[config.mk]
export PLATFORM = ihp-sg13g2
export DESIGN_NAME = ce_pwm
export DESIGN_NICKNAME = d
export VERILOG_FILES = /design/src/rtl/ce_pwm.sv
export SDC_FILE = /design/constraint.sdc
export NUM_CORES = 1
export LEC_CHECK = 0
export BUFFER_PORTS_ARGS = -buffer_cell sg13g2_buf_2
export CAP_MARGIN = 5
export CORE_AREA = 22 22 93 96
export DETAILED_ROUTE_END_ITERATION = 7
export DIE_AREA = 0 0 115 118
export PLACE_DENSITY = 0.75
export SETUP_SLACK_MARGIN = 0.02
export SLEW_MARGIN = 20
export SYNTH_ARGS = -nofsm -noshare
export SYNTH_HDL_FRONTEND = slang
export SYNTH_SLANG_ARGS = --single-unit
[constraint.sdc]
create_clock -name CLK -period 1.1 [get_ports CLK]
set_clock_uncertainty 0.1 [all_clocks]
set_input_delay 0.055 -clock CLK [delete_from_list [all_inputs] [get_ports CLK]]
set_output_delay 0.055 -clock CLK [all_outputs]
set_load 0.05 [all_outputs]
[src/rtl/ce_pwm.sv]
// CE-paced PWM with double-buffered duty and period-end strobe; optional dead-time pair via PWM_DEADTIME_EN.
// Latency: PWM_OUT is registered one CLK behind CNT; PERIOD_END pulses the CLK after the wrap edge.
// Backpressure: none; the counter advances only on CE ticks while EN is high.
module ce_pwm #(
    parameter int WIDTH  = 8,
    parameter int PERIOD = 255
`ifdef PWM_DEADTIME_EN
    , parameter int DEAD = 2
`endif
) (
    input  logic             CLK,
    input  logic             RST,
    input  logic             CE,
    input  logic             EN,
    input  logic [WIDTH:0]   DUTY,
    input  logic             LOAD,
    output logic [WIDTH-1:0] CNT,
    output logic             PWM_OUT,
    output logic             PERIOD_END
`ifdef PWM_DEADTIME_EN
    , output logic           PWM_N
`endif
);

    localparam logic [WIDTH-1:0] TERM = WIDTH'(PERIOD);
    localparam logic [WIDTH:0]   FULL = (WIDTH+1)'(PERIOD + 1);

    logic [WIDTH:0] shadow;
    logic [WIDTH:0] active;
    logic [WIDTH:0] next_duty;
    logic [WIDTH:0] eff_duty;
    logic           raw;

    // A LOAD coinciding with a transfer hands the fresh DUTY straight to the new period.
    always_comb begin
        next_duty = LOAD ? DUTY : shadow;
        eff_duty  = (active > FULL) ? FULL : active;
        raw       = ({1'b0, CNT} < eff_duty);
    end

`ifdef PWM_DEADTIME_EN
    localparam logic [WIDTH-1:0] DEAD_TICKS = WIDTH'(DEAD);

    logic             raw_q;
    logic [WIDTH-1:0] dcnt;
    logic [WIDTH-1:0] dcnt_nxt;
    logic             dead_done;

    // Every edge of raw restarts the guard interval; it drains on CE ticks only.
    always_comb begin
        if (raw != raw_q) begin
            dcnt_nxt = DEAD_TICKS;
        end else if (CE && (dcnt != '0)) begin
            dcnt_nxt = dcnt - 1'b1;
        end else begin
            dcnt_nxt = dcnt;
        end
        dead_done = (dcnt_nxt == '0);
    end
`endif

    always_ff @(posedge CLK) begin
        if (RST) begin
            CNT        <= '0;
            shadow     <= '0;
            active     <= '0;
            PWM_OUT    <= 1'b0;
            PERIOD_END <= 1'b0;
`ifdef PWM_DEADTIME_EN
            PWM_N      <= 1'b0;
            raw_q      <= 1'b0;
            dcnt       <= '0;
`endif
        end else begin
            if (LOAD) begin
                shadow <= DUTY;
            end

            if (!EN) begin
                CNT        <= '0;
                active     <= next_duty;
                PERIOD_END <= 1'b0;
            end else if (CE) begin
                if (CNT == TERM) begin
                    CNT        <= '0;
                    active     <= next_duty;
                    PERIOD_END <= 1'b1;
                end else begin
                    CNT        <= CNT + 1'b1;
                    PERIOD_END <= 1'b0;
                end
            end else begin
                PERIOD_END <= 1'b0;
            end

`ifdef PWM_DEADTIME_EN
            raw_q   <= raw;
            dcnt    <= dcnt_nxt;
            PWM_OUT <= EN & raw & dead_done;
            PWM_N   <= EN & ~raw & dead_done;
`else
            PWM_OUT <= EN & raw;
`endif
        end
    end

endmodule
# [Word-level counts from Yosys, hierarchy flattened]
# Cells that the tools add are included.
[word_totals] reg_bits=28 inputBits=14 output_inout_bits=10 word_cells=24
[classes] add_sub_neg=1 n_lt_le_gt_ge=2 eq_ne=3 muxes=7 bitwise=3 n_reduce_logical=3
[ops] op="9-bit 2-to-1 mux" n=5
[ops] op="9-bit > comparator, second input constant" n=1
[ops] op="8-bit by 9-bit less-than comparator with 1-bit output" n=1
[ops] op="8-bit by 1-bit adder with 8-bit output, second input constant" n=1
[ops] op="8-bit == test, second input constant" n=1
[ops] op="8-bit 2-to-1 mux" n=1
[ops] op="3-bit OR reduction" n=1
[ops] op="2-bit by 1-bit inequality test with 1-bit output, second input constant" n=1
[ops] op="2-bit inequality test, second input constant" n=1
[ops] op="1-bit inverter" n=2
[ops] op="2-bit AND reduction" n=1
[ops] op="2-bit OR reduction" n=1
[ops] op="1-bit bitwise AND" n=1
[ops] op="1-bit 2-to-1 mux" n=1

# [Depth between registers and ports, before layout]
# Gate-level depths: netlist of run 1.
[depth] ltp_word=4 ltp_mapped=6 mapped_depth_nobuf=5

# [Least setup slack after synthesis of run 1]
# OpenSTA, ideal clock, no wires.
[synth_path] path_kind="register -> register" from="reg CNT[0]" to="reg active[4]" setup_time_ps=122 t_arrival_ps=1137 t_required_ps=878 slack_ps=-259 stages_incl_launch_ff=7 period_less_slack_ps=1359 cell_sequence="dfrbpq_1 -> and4_2 -> nand4_1 -> nand2_2 -> buf_8 -> o21ai_1 -> a21oi_2"
[synth_via] elab_chain_len=3
[synth_rtl] element="start, declared" line="17" rtl="output logic [WIDTH-1:0] CNT,"
[synth_rtl] element="start signal, assigned" line="89" rtl="CNT <= CNT + 1'b1;"
[synth_rtl] element="8-bit == test" line="84" rtl="if (CNT == TERM) begin"
[synth_rtl] element="2-bit by 1-bit inequality test with 1-bit output (no line)"
[synth_rtl] element="2-bit AND reduction (no line)"
[synth_rtl] element="end signal, assigned" line="81" rtl="active <= next_duty;"
[synth_rtl] element="end signal, assigned" line="86" rtl="active <= next_duty;"
[synth_rtl] element="end, declared" line="29" rtl="logic [WIDTH:0] active;"
# Every way passes these cells.
# A chain may end at the register's enable or synchronous reset.

# [Final worst setup path of run 1]
[layout_path] from="reg CNT[1]" to="reg active[2]"
# Same word-level chain as after synthesis.

==> results of run 1 <==
==> cell type report <==
class	instances	area [sq um]
inverter	8	47.2
sequential	28	1380
fill	300	2000
timing repair buffer	48	457
clock buffer	8	94.3
multi-input combinational	91	884
tie	28	203
==> state kept, by name, indices dropped and copies added (netlist names) <==
register    count
active          9
shadow          9
CNT             8
PERIOD_END      1
PWM_OUT         1
==> metrics by stage <==
stage,std cells,hold WS [ns],area [sq um],setup WS [ns],power (uW)
CTS,209,0.00297,3050,-0.0112,2020
finish,211,-0.00131,3070,0.0111,2000
global placement,193,0.112,2850,0.0374,1580
detailed placement,193,0.118,2850,-0.0137,1590
global route,211,0.00494,3070,-0.0736,2070
floorplan,159,0.0768,2560,-0.127,1540
==> power by group through the flow <==
stage / sequential, uW / combinational, uW / clock [uW]
floorplan: 1460 / 84.2 / 0
global route: 1440 / 167 / 466
global placement: 1450 / 129 / 0
finish: 1440 / 149 / 415
CTS: 1440 / 147 / 432
detailed placement: 1460 / 135 / 0
==> synthesized netlist by cell type (all sizes together) <==
library cell | number | area share (%)
a21oi | 15 | 6.0
a221oi | 2 | 1.2
a22oi | 2 | 0.92
and2 | 2 | 0.77
and3 | 1 | 0.54
and4 | 1 | 0.69
buf | 4 | 1.9
dfrbpq | 28 | 58
inv | 8 | 1.9
mux2 | 3 | 2.3
nand2 | 6 | 2.0
nand2b | 3 | 1.2
nand3 | 2 | 0.77
nand4 | 1 | 0.46
nor2 | 21 | 6.5
nor2b | 11 | 4.2
o21ai | 13 | 5.0
tiehi | 1 | 0.31
xnor2 | 7 | 4.3
xor2 | 1 | 0.62
==> worst max-delay path, cell delays in order, from the launching register on <==
cell and delay [ns]:
dfrbpq_2 0.20, and4_2 0.19, nand4_1 0.14, nand2_2 0.09
buf_8 0.09, o21ai_1 0.07, a21oi_1 0.08
==> final timing paths <==
path | start | to | cells after the start
hold reg to reg | active[8] | PWM_OUT | 2
hold / removal | DUTY[8] | shadow[8] | 3
setup / recovery | CNT[1] | active[2] | 6
setup reg to reg | CNT[1] | active[2] | 6
==> per-layer routing <==
metal	share of wire [%]	vias to the layer above	routed length, um	global-route usage [%]
Metal1	-	592	-	-
Metal5	0	-	0	0
Metal2	59	432	2500	12.3
Metal3	39	24	1650	6.88
Metal4	1.5	0	65	0
==> what timing repair did <==
item / 4_1_cts / 5_1_grt
setup buffers: 3 / 2
pin swaps: 3 / 5
resized for setup: 0 / 3
endpoints found under the setup margin: 8 / 11
hold endpoints to repair: 13 / 0
hold buffers: 5 / 0
==> kinds of logic after synthesis <==
logic type             share of synthesized area [%]
AO/OA/AOI/OAI                                   13.2
AND/OR/NAND/NOR                                 17.1
other                                          0.308
buffers and inverters                           3.86
XOR/XNOR                                        4.93
multiplexers                                    2.31
flip-flops                                      58.3
==> results.md, run 1 <==
- Status: complete, but fails checks
- Violated checks: hold timing
- Power density cells: 653 nW/um^2
- Hold WS: -0.00131 ns
- # H-tree levels: 2
- Worst ir drop on vdd: 3.93 mV
- Die height: 118 um
- Sequential area share after synthesis: 58.3%
- Final max-slew violation count: 0
- Routed len/inst: 20.0 um
- Skew-Pair Late Insertion Delay: 0.20 ns
- Nets: 224
- Setup TNS: 0 ns
- Max-fanout violation count: 0
- Iteration count of the initial detailed-routing pass: 4
- Max Fclk: approximately 900 MHz
- Global route overflow: 0
- Data arrival, critical path: between 1 and 1.5 ns
- Startpoint types: register
- Share of cells above drive strength 1: roughly a fifth
- Clock sinks: 28
- Die X: 115 um
- Initial antenna violation count: 0
- DRC Markers: 0
- Comb pwr share: 7.5%
- Routability congestion estimate: slightly above 0.5
- Max_slew headroom: 93.7%
- Max FO, Critical Path: 6
- Initial Util: 46.4%
- Reg2Reg Setup Slack: 0.01 ns
- Final hold vios: 1
- Most common cell after layout, fill and taps aside: tiehi
- Ant diodes: 0
- Post-Syn Area per Cell: 17.8 sq um
- Mapped Area: between 2000 and 2500 sq um
- Via Count: 1048
- Core Rows: 19
- Core area: about 5100 sq um
- Via density per instance: 4.97
- #FFs+latches synth: 28
- Critical path class: register to register
- CTS tree: done
- Slew @ Worst Pin: 0.158 ns
- Critical Path RT: 1.08 ns
- NetSw: 309 uW
- Part of the power in registers: 71.8%
- Mapped Cells: 132
- Vias in the first global route: roughly 1100
- I/O pin cnt: 24
- DPL Wire Length: 3350 um
- Int Pwr: 1690 uW
- Clk slew on worst S/H paths: 0.05 ns
- Area Overhead vs Synth: 30.3%
- Largest net degree at the start of global routing: 9
- First-pass GRT wire length: a little under 7000 um
- Total Die Area: 13600 sq um
- Commonest non-fill, non-tap cells in the layout: tiehi (28), buf_2 (26), dfrbpq_1 (23), nor2_1 (21), buf_1 (19)
- Drt total wl: 4210 um
- Switching Fraction: 15.4%
- Num tapcells: 0
- Root buf cell: buf_4
- Synth warn: 1
- Worst hold path type: input port to register
- Routed Antenna Nets: 0
- Synth cell types: 24
- Fin crit period: 1.09 ns
- Max clock buf depth: 2
- Finished Core Util: 60.5%
- I/O Buffers: 23
- Tot GR Track Use: about 4.7%
- RSZ-0062 raised after global routing: yes
- Initial DRC Count: 57
- CTS buffer count: 5
- Static Leakage: 0.135 uW
- Clock power share: between 20% and 30%
- Final setup viols: 0
- Final worst-path cycle share: 99.0%
- Worst setup EP type: register
- Max-cap violations: 0
(Power assumes the default switching activity.)
==> run 2: changes to the inputs <==
--- a/config.mk
+++ b/config.mk
@@ -5,12 +5,13 @@
 export SDC_FILE = /design/constraint.sdc
 export NUM_CORES = 1
 export LEC_CHECK = 0
+export ABC_AREA = 1
 export BUFFER_PORTS_ARGS = -buffer_cell sg13g2_buf_2
 export CAP_MARGIN = 5
-export CORE_AREA = 22 22 93 96
+export CORE_AREA = 22 22 101 104
 export DETAILED_ROUTE_END_ITERATION = 7
-export DIE_AREA = 0 0 115 118
-export PLACE_DENSITY = 0.75
+export DIE_AREA = 0 0 123 126
+export PLACE_DENSITY = 0.63
 export SETUP_SLACK_MARGIN = 0.02
 export SLEW_MARGIN = 20
 export SYNTH_ARGS = -nofsm -noshare
==> run 2 against run 1 <==
  * The run now ends clean
  * Utilization shrank 10 points
  * Combinational power grew 9%
  * Design area grew 2.2%
  * Clock power grew 1%
  * Global-route usage shrank 0.98 points
  * Worst setup slack gained 0.027 ns
  * Flip-flop and latch count is the same
  * Sequential share of layout area shrank 0.99 points
  * Critical path depth grew 1
  * Synthesized area grew 2.4%
  * Critical path type unchanged
  * Largest power group unchanged
==> results.md, run 2 <==
- Iteration count of the initial detailed-routing pass: 4
- Regs by FF count: active x9, shadow x9, CNT x8
- Drt total wl: ~4000 um
- Max Fclk: 941 MHz
- Top cells by count, synth: dfrbpq_1 (28), nor2_1 (25), nand2_1 (19)
- Clock sinks: 28
- Metal2 GRT Util: under 10%
- Largest delay share family, worst path: simple AND/OR/NAND/NOR gates
- Routed len/inst: ~17 um
- Final instance area: roughly 3100 sq um
- Count leader, synth: dfrbpq_1
- GRT busiest layer: Metal2
- I/O Buffers: 23
- Setup ws final: 0.0376 ns
- Metal3 Resource Use GR: 6.52%
- Final hold vios: 0
- Final setup viols: 0
- #FFs+latches synth: 28
- Setup TNS: 0 ns
- Final worst-path cycle share: 96.6%
- Static Leakage: slightly above 0.2 uW
- Max clock buf depth: 2
- Largest net degree at the start of global routing: 9
- Skew-Pair Late Insertion Delay: 0.20 ns
- Core Rows: 21
- Initial antenna violation count: 0
- Clk slew on worst S/H paths: 0.05 ns
- Tot GR Track Use: 3.67%
- Via density per instance: about 4.7
- Hold path startpoint: DUTY[3]
- Most common cell after layout, fill and taps aside: tiehi
- Critical Path RT: between 1 and 1.5 ns
- Final max-slew violation count: 0
- Worst setup EP type: register
- Synth warn: 1
- Num tapcells: 0
- Routed Antenna Nets: 0
- Total Die Area: 15500 sq um
- Post-Syn Area per Cell: 15.9 sq um
- CTS buffer count: 5
- Placed cell areas: 2940 sq um
- RSZ-0062 raised after global routing: yes
- Share of cells above drive strength 1: 20.1%
- Crit path launch: CNT[0]
- Core area: 6250 sq um
- Max-fanout violation count: 0
- Routability congestion estimate: 0.499
- Mapped Area: 2410 sq um
- Hold WS: 0.00551 ns
- Die X: about 120 um
- Worst hold path type: input port to register
- Mapped Cells: 152
- Max stage delay cell, worst path: dfrbpq_2
- Data arrival, critical path: around 1.1 ns
- Fin crit period: around 1.1 ns
- Synth cell types: 21
- Worst ir drop on vdd: 3.78 mV
- Synth top area share: 56.9%
- Nets: roughly 240
- Startpoint types: register
- Worst r2r src: CNT[0]
- Status: finished, final reports clean
- Crit path buffers/inverters: 1
- Place WS: 0.0312 ns
- Power density cells: between 600 and 700 nW/um^2
- Max_slew headroom: between 90% and 100%
- Commonest non-fill, non-tap cells in the layout: tiehi (28), nor2_1 (24), buf_2 (24), dfrbpq_1 (23)
- Crit-path cells: nand3_1 -> nor4_2 -> buf_1 -> nand2_2 -> nor2_2 -> xnor2_1 -> nor2_1
- Most used DFF post-synth: dfrbpq_1
- Top post-synthesis cells by area: dfrbpq_1 (57%), nor2_1 (7.5%), o21ai_1 (6.8%), nand2_1 (5.7%), nand2b_1 (3.8%)
- Max FO, Critical Path: 2
- Via Count: 1074
- # H-tree levels: 2
- First-pass GRT wire length: 6390 um
- GR Util Metal4: 0%
- CTS tree: done
- Sequential area share after synthesis: 56.9%
- DPL Wire Length: between 3000 and 4000 um
- DRC Markers: 0
- Global route overflow: 0
- Post-synth top area cell: dfrbpq_1
- Area Overhead vs Synth: 30.1%
- Critical path class: register to register
- Initial Util: 38.6%
- Die height: 126 um
- CP peak stage delay: 0.20 ns
- I/O pin cnt: 24
- Root buf cell: buf_4
- Finished Core Util: approximately 50%
- Vias in the first global route: 1145
- Ant diodes: 0
- Slew @ Worst Pin: roughly 0.16 ns
- Max-cap violations: 0
- Initial DRC Count: 33
## run 2: changes by cell type after synthesis, moves of 2 or more
cell and change:
mux2_1 -3, o21ai_1 +5, nand2_2 +2, nand2_1 +14
nor2_1 +4, inv_1 +7, nand2b_1 +7, xnor2_1 -6
nor3_1 +10, and2_1 -2, a21oi_1 -11, nor2b_1 -2
## run 2: repair_timing
action / CTS / global route
endpoints found under the hold margin: 6 / 0
setup buffers: 1 / 2
pin swaps: 0 / 8
setup endpoints to repair: 3 / 15
cloned: 0 / 0
hold buffers: 4 / 0
gates resized for setup: 0 / 3
## run 2: worst register-to-register path: stages (launching register included)
cell and delay (ns):
dfrbpq_2 0.20, nand3_1 0.11, nor4_2 0.17, buf_1 0.12, nand2_2 0.06, nor2_2 0.07, xnor2_1 0.10, nor2_1 0.04
## run 2: area by class of cell
type / count / area (sq um)
Clock buffer: 8 / 94.3
Fill cell: 390 / 3110
Inverter: 15 / 83.5
Multi-Input combinational cell: 104 / 911
Sequential cell: 28 / 1380
Tie cell: 28 / 203
Timing Repair Buffer: 46 / 463
## run 2: power by group
group          total [uW]  switching [uW]  internal (uW)
logic                 163            85.1           77.6
registers            1440            14.3           1430
clock network         420             221            199
## run 2: worst paths after layout
path / endpoint / slack, ns / depth (start not counted)
setup / recovery: CNT[7] / 0.04 / 7
hold / removal: shadow[3] / 0.006 / 4
setup reg to reg: CNT[7] / 0.04 / 7
hold reg to reg: active[1] / 0.23 / 2
## run 2: cell families after synthesis
logic type | share of synthesized area [%]
buf+inv | 5.42
flops | 56.9
simple gates | 27.3
other cells | 0.301
compound gates | 9.41
xor+xnor | 0.602
## run 2: per-layer routing
layer	up-vias	wire [um]
Metal5	-	0
Metal4	0	18
Metal3	2	1910
Metal2	436	2000
Metal1	636	-
## run 2: per-stage QoR
stage                     total power [uW]  cells
final                                 2020    229
after global routing                  2090    229
after CTS                             2030    227
after detailed placement              1610    214
after global placement                1610    214
after floorplan                       1560    179
==> run 3: changes to the inputs <==
--- a/config.mk
+++ b/config.mk
@@ -8,11 +8,11 @@
 export ABC_AREA = 1
 export BUFFER_PORTS_ARGS = -buffer_cell sg13g2_buf_2
 export CAP_MARGIN = 5
-export CORE_AREA = 22 22 101 104
+export CORE_AREA = 22 22 93 96
 export DETAILED_ROUTE_END_ITERATION = 7
-export DIE_AREA = 0 0 123 126
-export PLACE_DENSITY = 0.63
-export SETUP_SLACK_MARGIN = 0.02
+export DIE_AREA = 0 0 115 118
+export PLACE_DENSITY = 0.76
+export SETUP_SLACK_MARGIN = 0.15
 export SLEW_MARGIN = 20
 export SYNTH_ARGS = -nofsm -noshare
 export SYNTH_HDL_FRONTEND = slang
==> run 3 against run 2 <==
  * The flow now finishes with violations (hold timing, setup timing)
  * Design area rose by 2.6%
  * Maximum frequency fell by 5.2%
  * Sequential power barely moved
  * Global-route usage rose by 0.79 points
  * Final cell count rose by 3.9%
  * Critical path type unchanged
  * Highest routed layer unchanged
==> results.md, run 3 (same netlist as run 2, synthesis figures left out) <==
- Status: complete, but fails checks
- Violated checks: hold timing, setup timing
- Final max-slew violation count: 0
- I/O pin cnt: 24
- Worst hold path type: input port to register
- Nets: 251
- Setup TNS: -0.0314 ns
- Iteration count of the initial detailed-routing pass: 4
- Startpoint types: register
- Regs by FF count: active x9, shadow x9, CNT x8
- Routability congestion estimate: 0.505
- Max_slew headroom: 92.1%
- Worst setup EP type: register
- Max FO, Critical Path: 2
- Drt total wl: ~4100 um
- Hold WS: -0.00297 ns
- Max Fclk: ~890 MHz
- Critical path class: register to register
- Die X: 115 um
- Core area: 5070 sq um
- Clk slew on worst S/H paths: 0.05 ns
- Die height: about 120 um
- Via density per instance: between 4 and 5
- Place WS: -0.00476 ns
- RSZ-0062 raised after global routing: yes
- Max-cap violations: 0
- Skew-Pair Late Insertion Delay: around 0.19 ns
- First-pass GRT wire length: 6780 um
- Initial Util: 47.5%
- Ant diodes: 0
- Slew @ Worst Pin: 0.197 ns
- I/O Buffers: 23
- Total Die Area: between 10000 and 15000 sq um
- DPL Wire Length: 3190 um
- Routed Antenna Nets: 0
- Largest net degree at the start of global routing: 9
- Static Leakage: 0.132 uW
- DRC Markers: 0
- Share of cells above drive strength 1: 22.3%
- Most common cell after layout, fill and taps aside: tiehi
- Clock sinks: 28
- Setup ws final: -0.0202 ns
- Tot GR Track Use: ~4.5%
- Max clock buf depth: 2
- Final setup viols: 2
- Data arrival, critical path: 1.08 ns
- Routed len/inst: 17.1 um
- Worst ir drop on vdd: 3.20 mV
- CTS buffer count: 5
- Via Count: 1132
- Initial antenna violation count: 0
- Max-fanout violation count: 0
- CTS tree: done
- Power density cells: 625 nW/um^2
- Initial DRC Count: 22
- Final hold vios: 1
- Critical Path RT: 1.06 ns
- Worst hold path depth: 4
- Core Rows: 19
- Final worst-path cycle share: 102%
- R2r worst-path depth: 9
- Num tapcells: 0
- Global route overflow: 0
- Fin crit period: 1.12 ns
- Finished Core Util: a little under two thirds
- Vias in the first global route: around 1200
- Area Overhead vs Synth: 33.5%
- Commonest non-fill, non-tap cells in the layout: tiehi (28), buf_1 (26), buf_2 (26), dfrbpq_1 (23), nor2_1 (20)
- # H-tree levels: 2
- Root buf cell: buf_4
run 3: cell types whose count changed in the layout (fill, tap and decap cells not counted), sizes merged:
cell  before  now
buf       50   59
run 3: layer usage:
metal | routed length, um | track usage (%) | vias to the layer above
Metal1 | - | - | 649
Metal3 | 1860 | 7.32 | 12
Metal4 | 83 | 0.140 | 0
Metal5 | 0 | 0 | -
Metal2 | 2120 | 10.8 | 471
run 3: through the flow:
| step | area (sq um) | std cells | power, uW | hold WS, ns |
|---|---|---|---|---|
| 6_report | 3220 | 238 | 2010 | -0.00297 |
| 5_1_grt | 3220 | 238 | 2080 | 0.00748 |
| 4_1_cts | 3160 | 235 | 2030 | -0.00346 |
| 3_5_place_dp | 2920 | 213 | 1610 | 0.123 |
| 3_3_place_gp | 2920 | 213 | 1600 | 0.118 |
| 2_1_floorplan | 2620 | 179 | 1560 | 0.0784 |
run 3: critical path, cell delays in order, from the launching register on:
cell      delay, ns
dfrbpq_2       0.19
nand3_1        0.11
buf_1          0.09
buf_1          0.06
buf_1          0.07
buf_1          0.07
buf_2          0.08
nor3_2         0.10
nor2_1         0.05
nor3_1         0.08
run 3: what timing repair did:
action                                  CTS  global route
setup buffers                            10             3
pin swaps                                 5             6
hold buffers                              4             0
gates cloned                              0             0
hold endpoints to repair                  6             0
gates resized for setup                   1            10
endpoints found under the setup margin   13            17
run 3: path summary, 6_finish.rpt:
path / startpoint / to / slack (ns)
setup / recovery: CNT[2] / CNT[4] / -0.02
hold / removal: RST / CNT[7] / -0.003
setup reg to reg: CNT[2] / CNT[4] / -0.02
hold reg to reg: active[0] / active[0] / 0.23
run 3: cell type report:
type                            count  area [sq um]
Fill cell                         274          1850
Timing Repair Buffer               55           515
Tie cell                           28           203
Multi-Input combinational cell    104           940
Clock buffer                        8          94.3
Sequential cell                    28          1380
Inverter                           15          83.5
run 3: report_power, final:
part           internal, uW  switching, uW  total, uW
Clock                   199            209        408
Combinational          75.0           86.7        162
Sequential             1430           13.6       1440
Total                  1700            309       2010
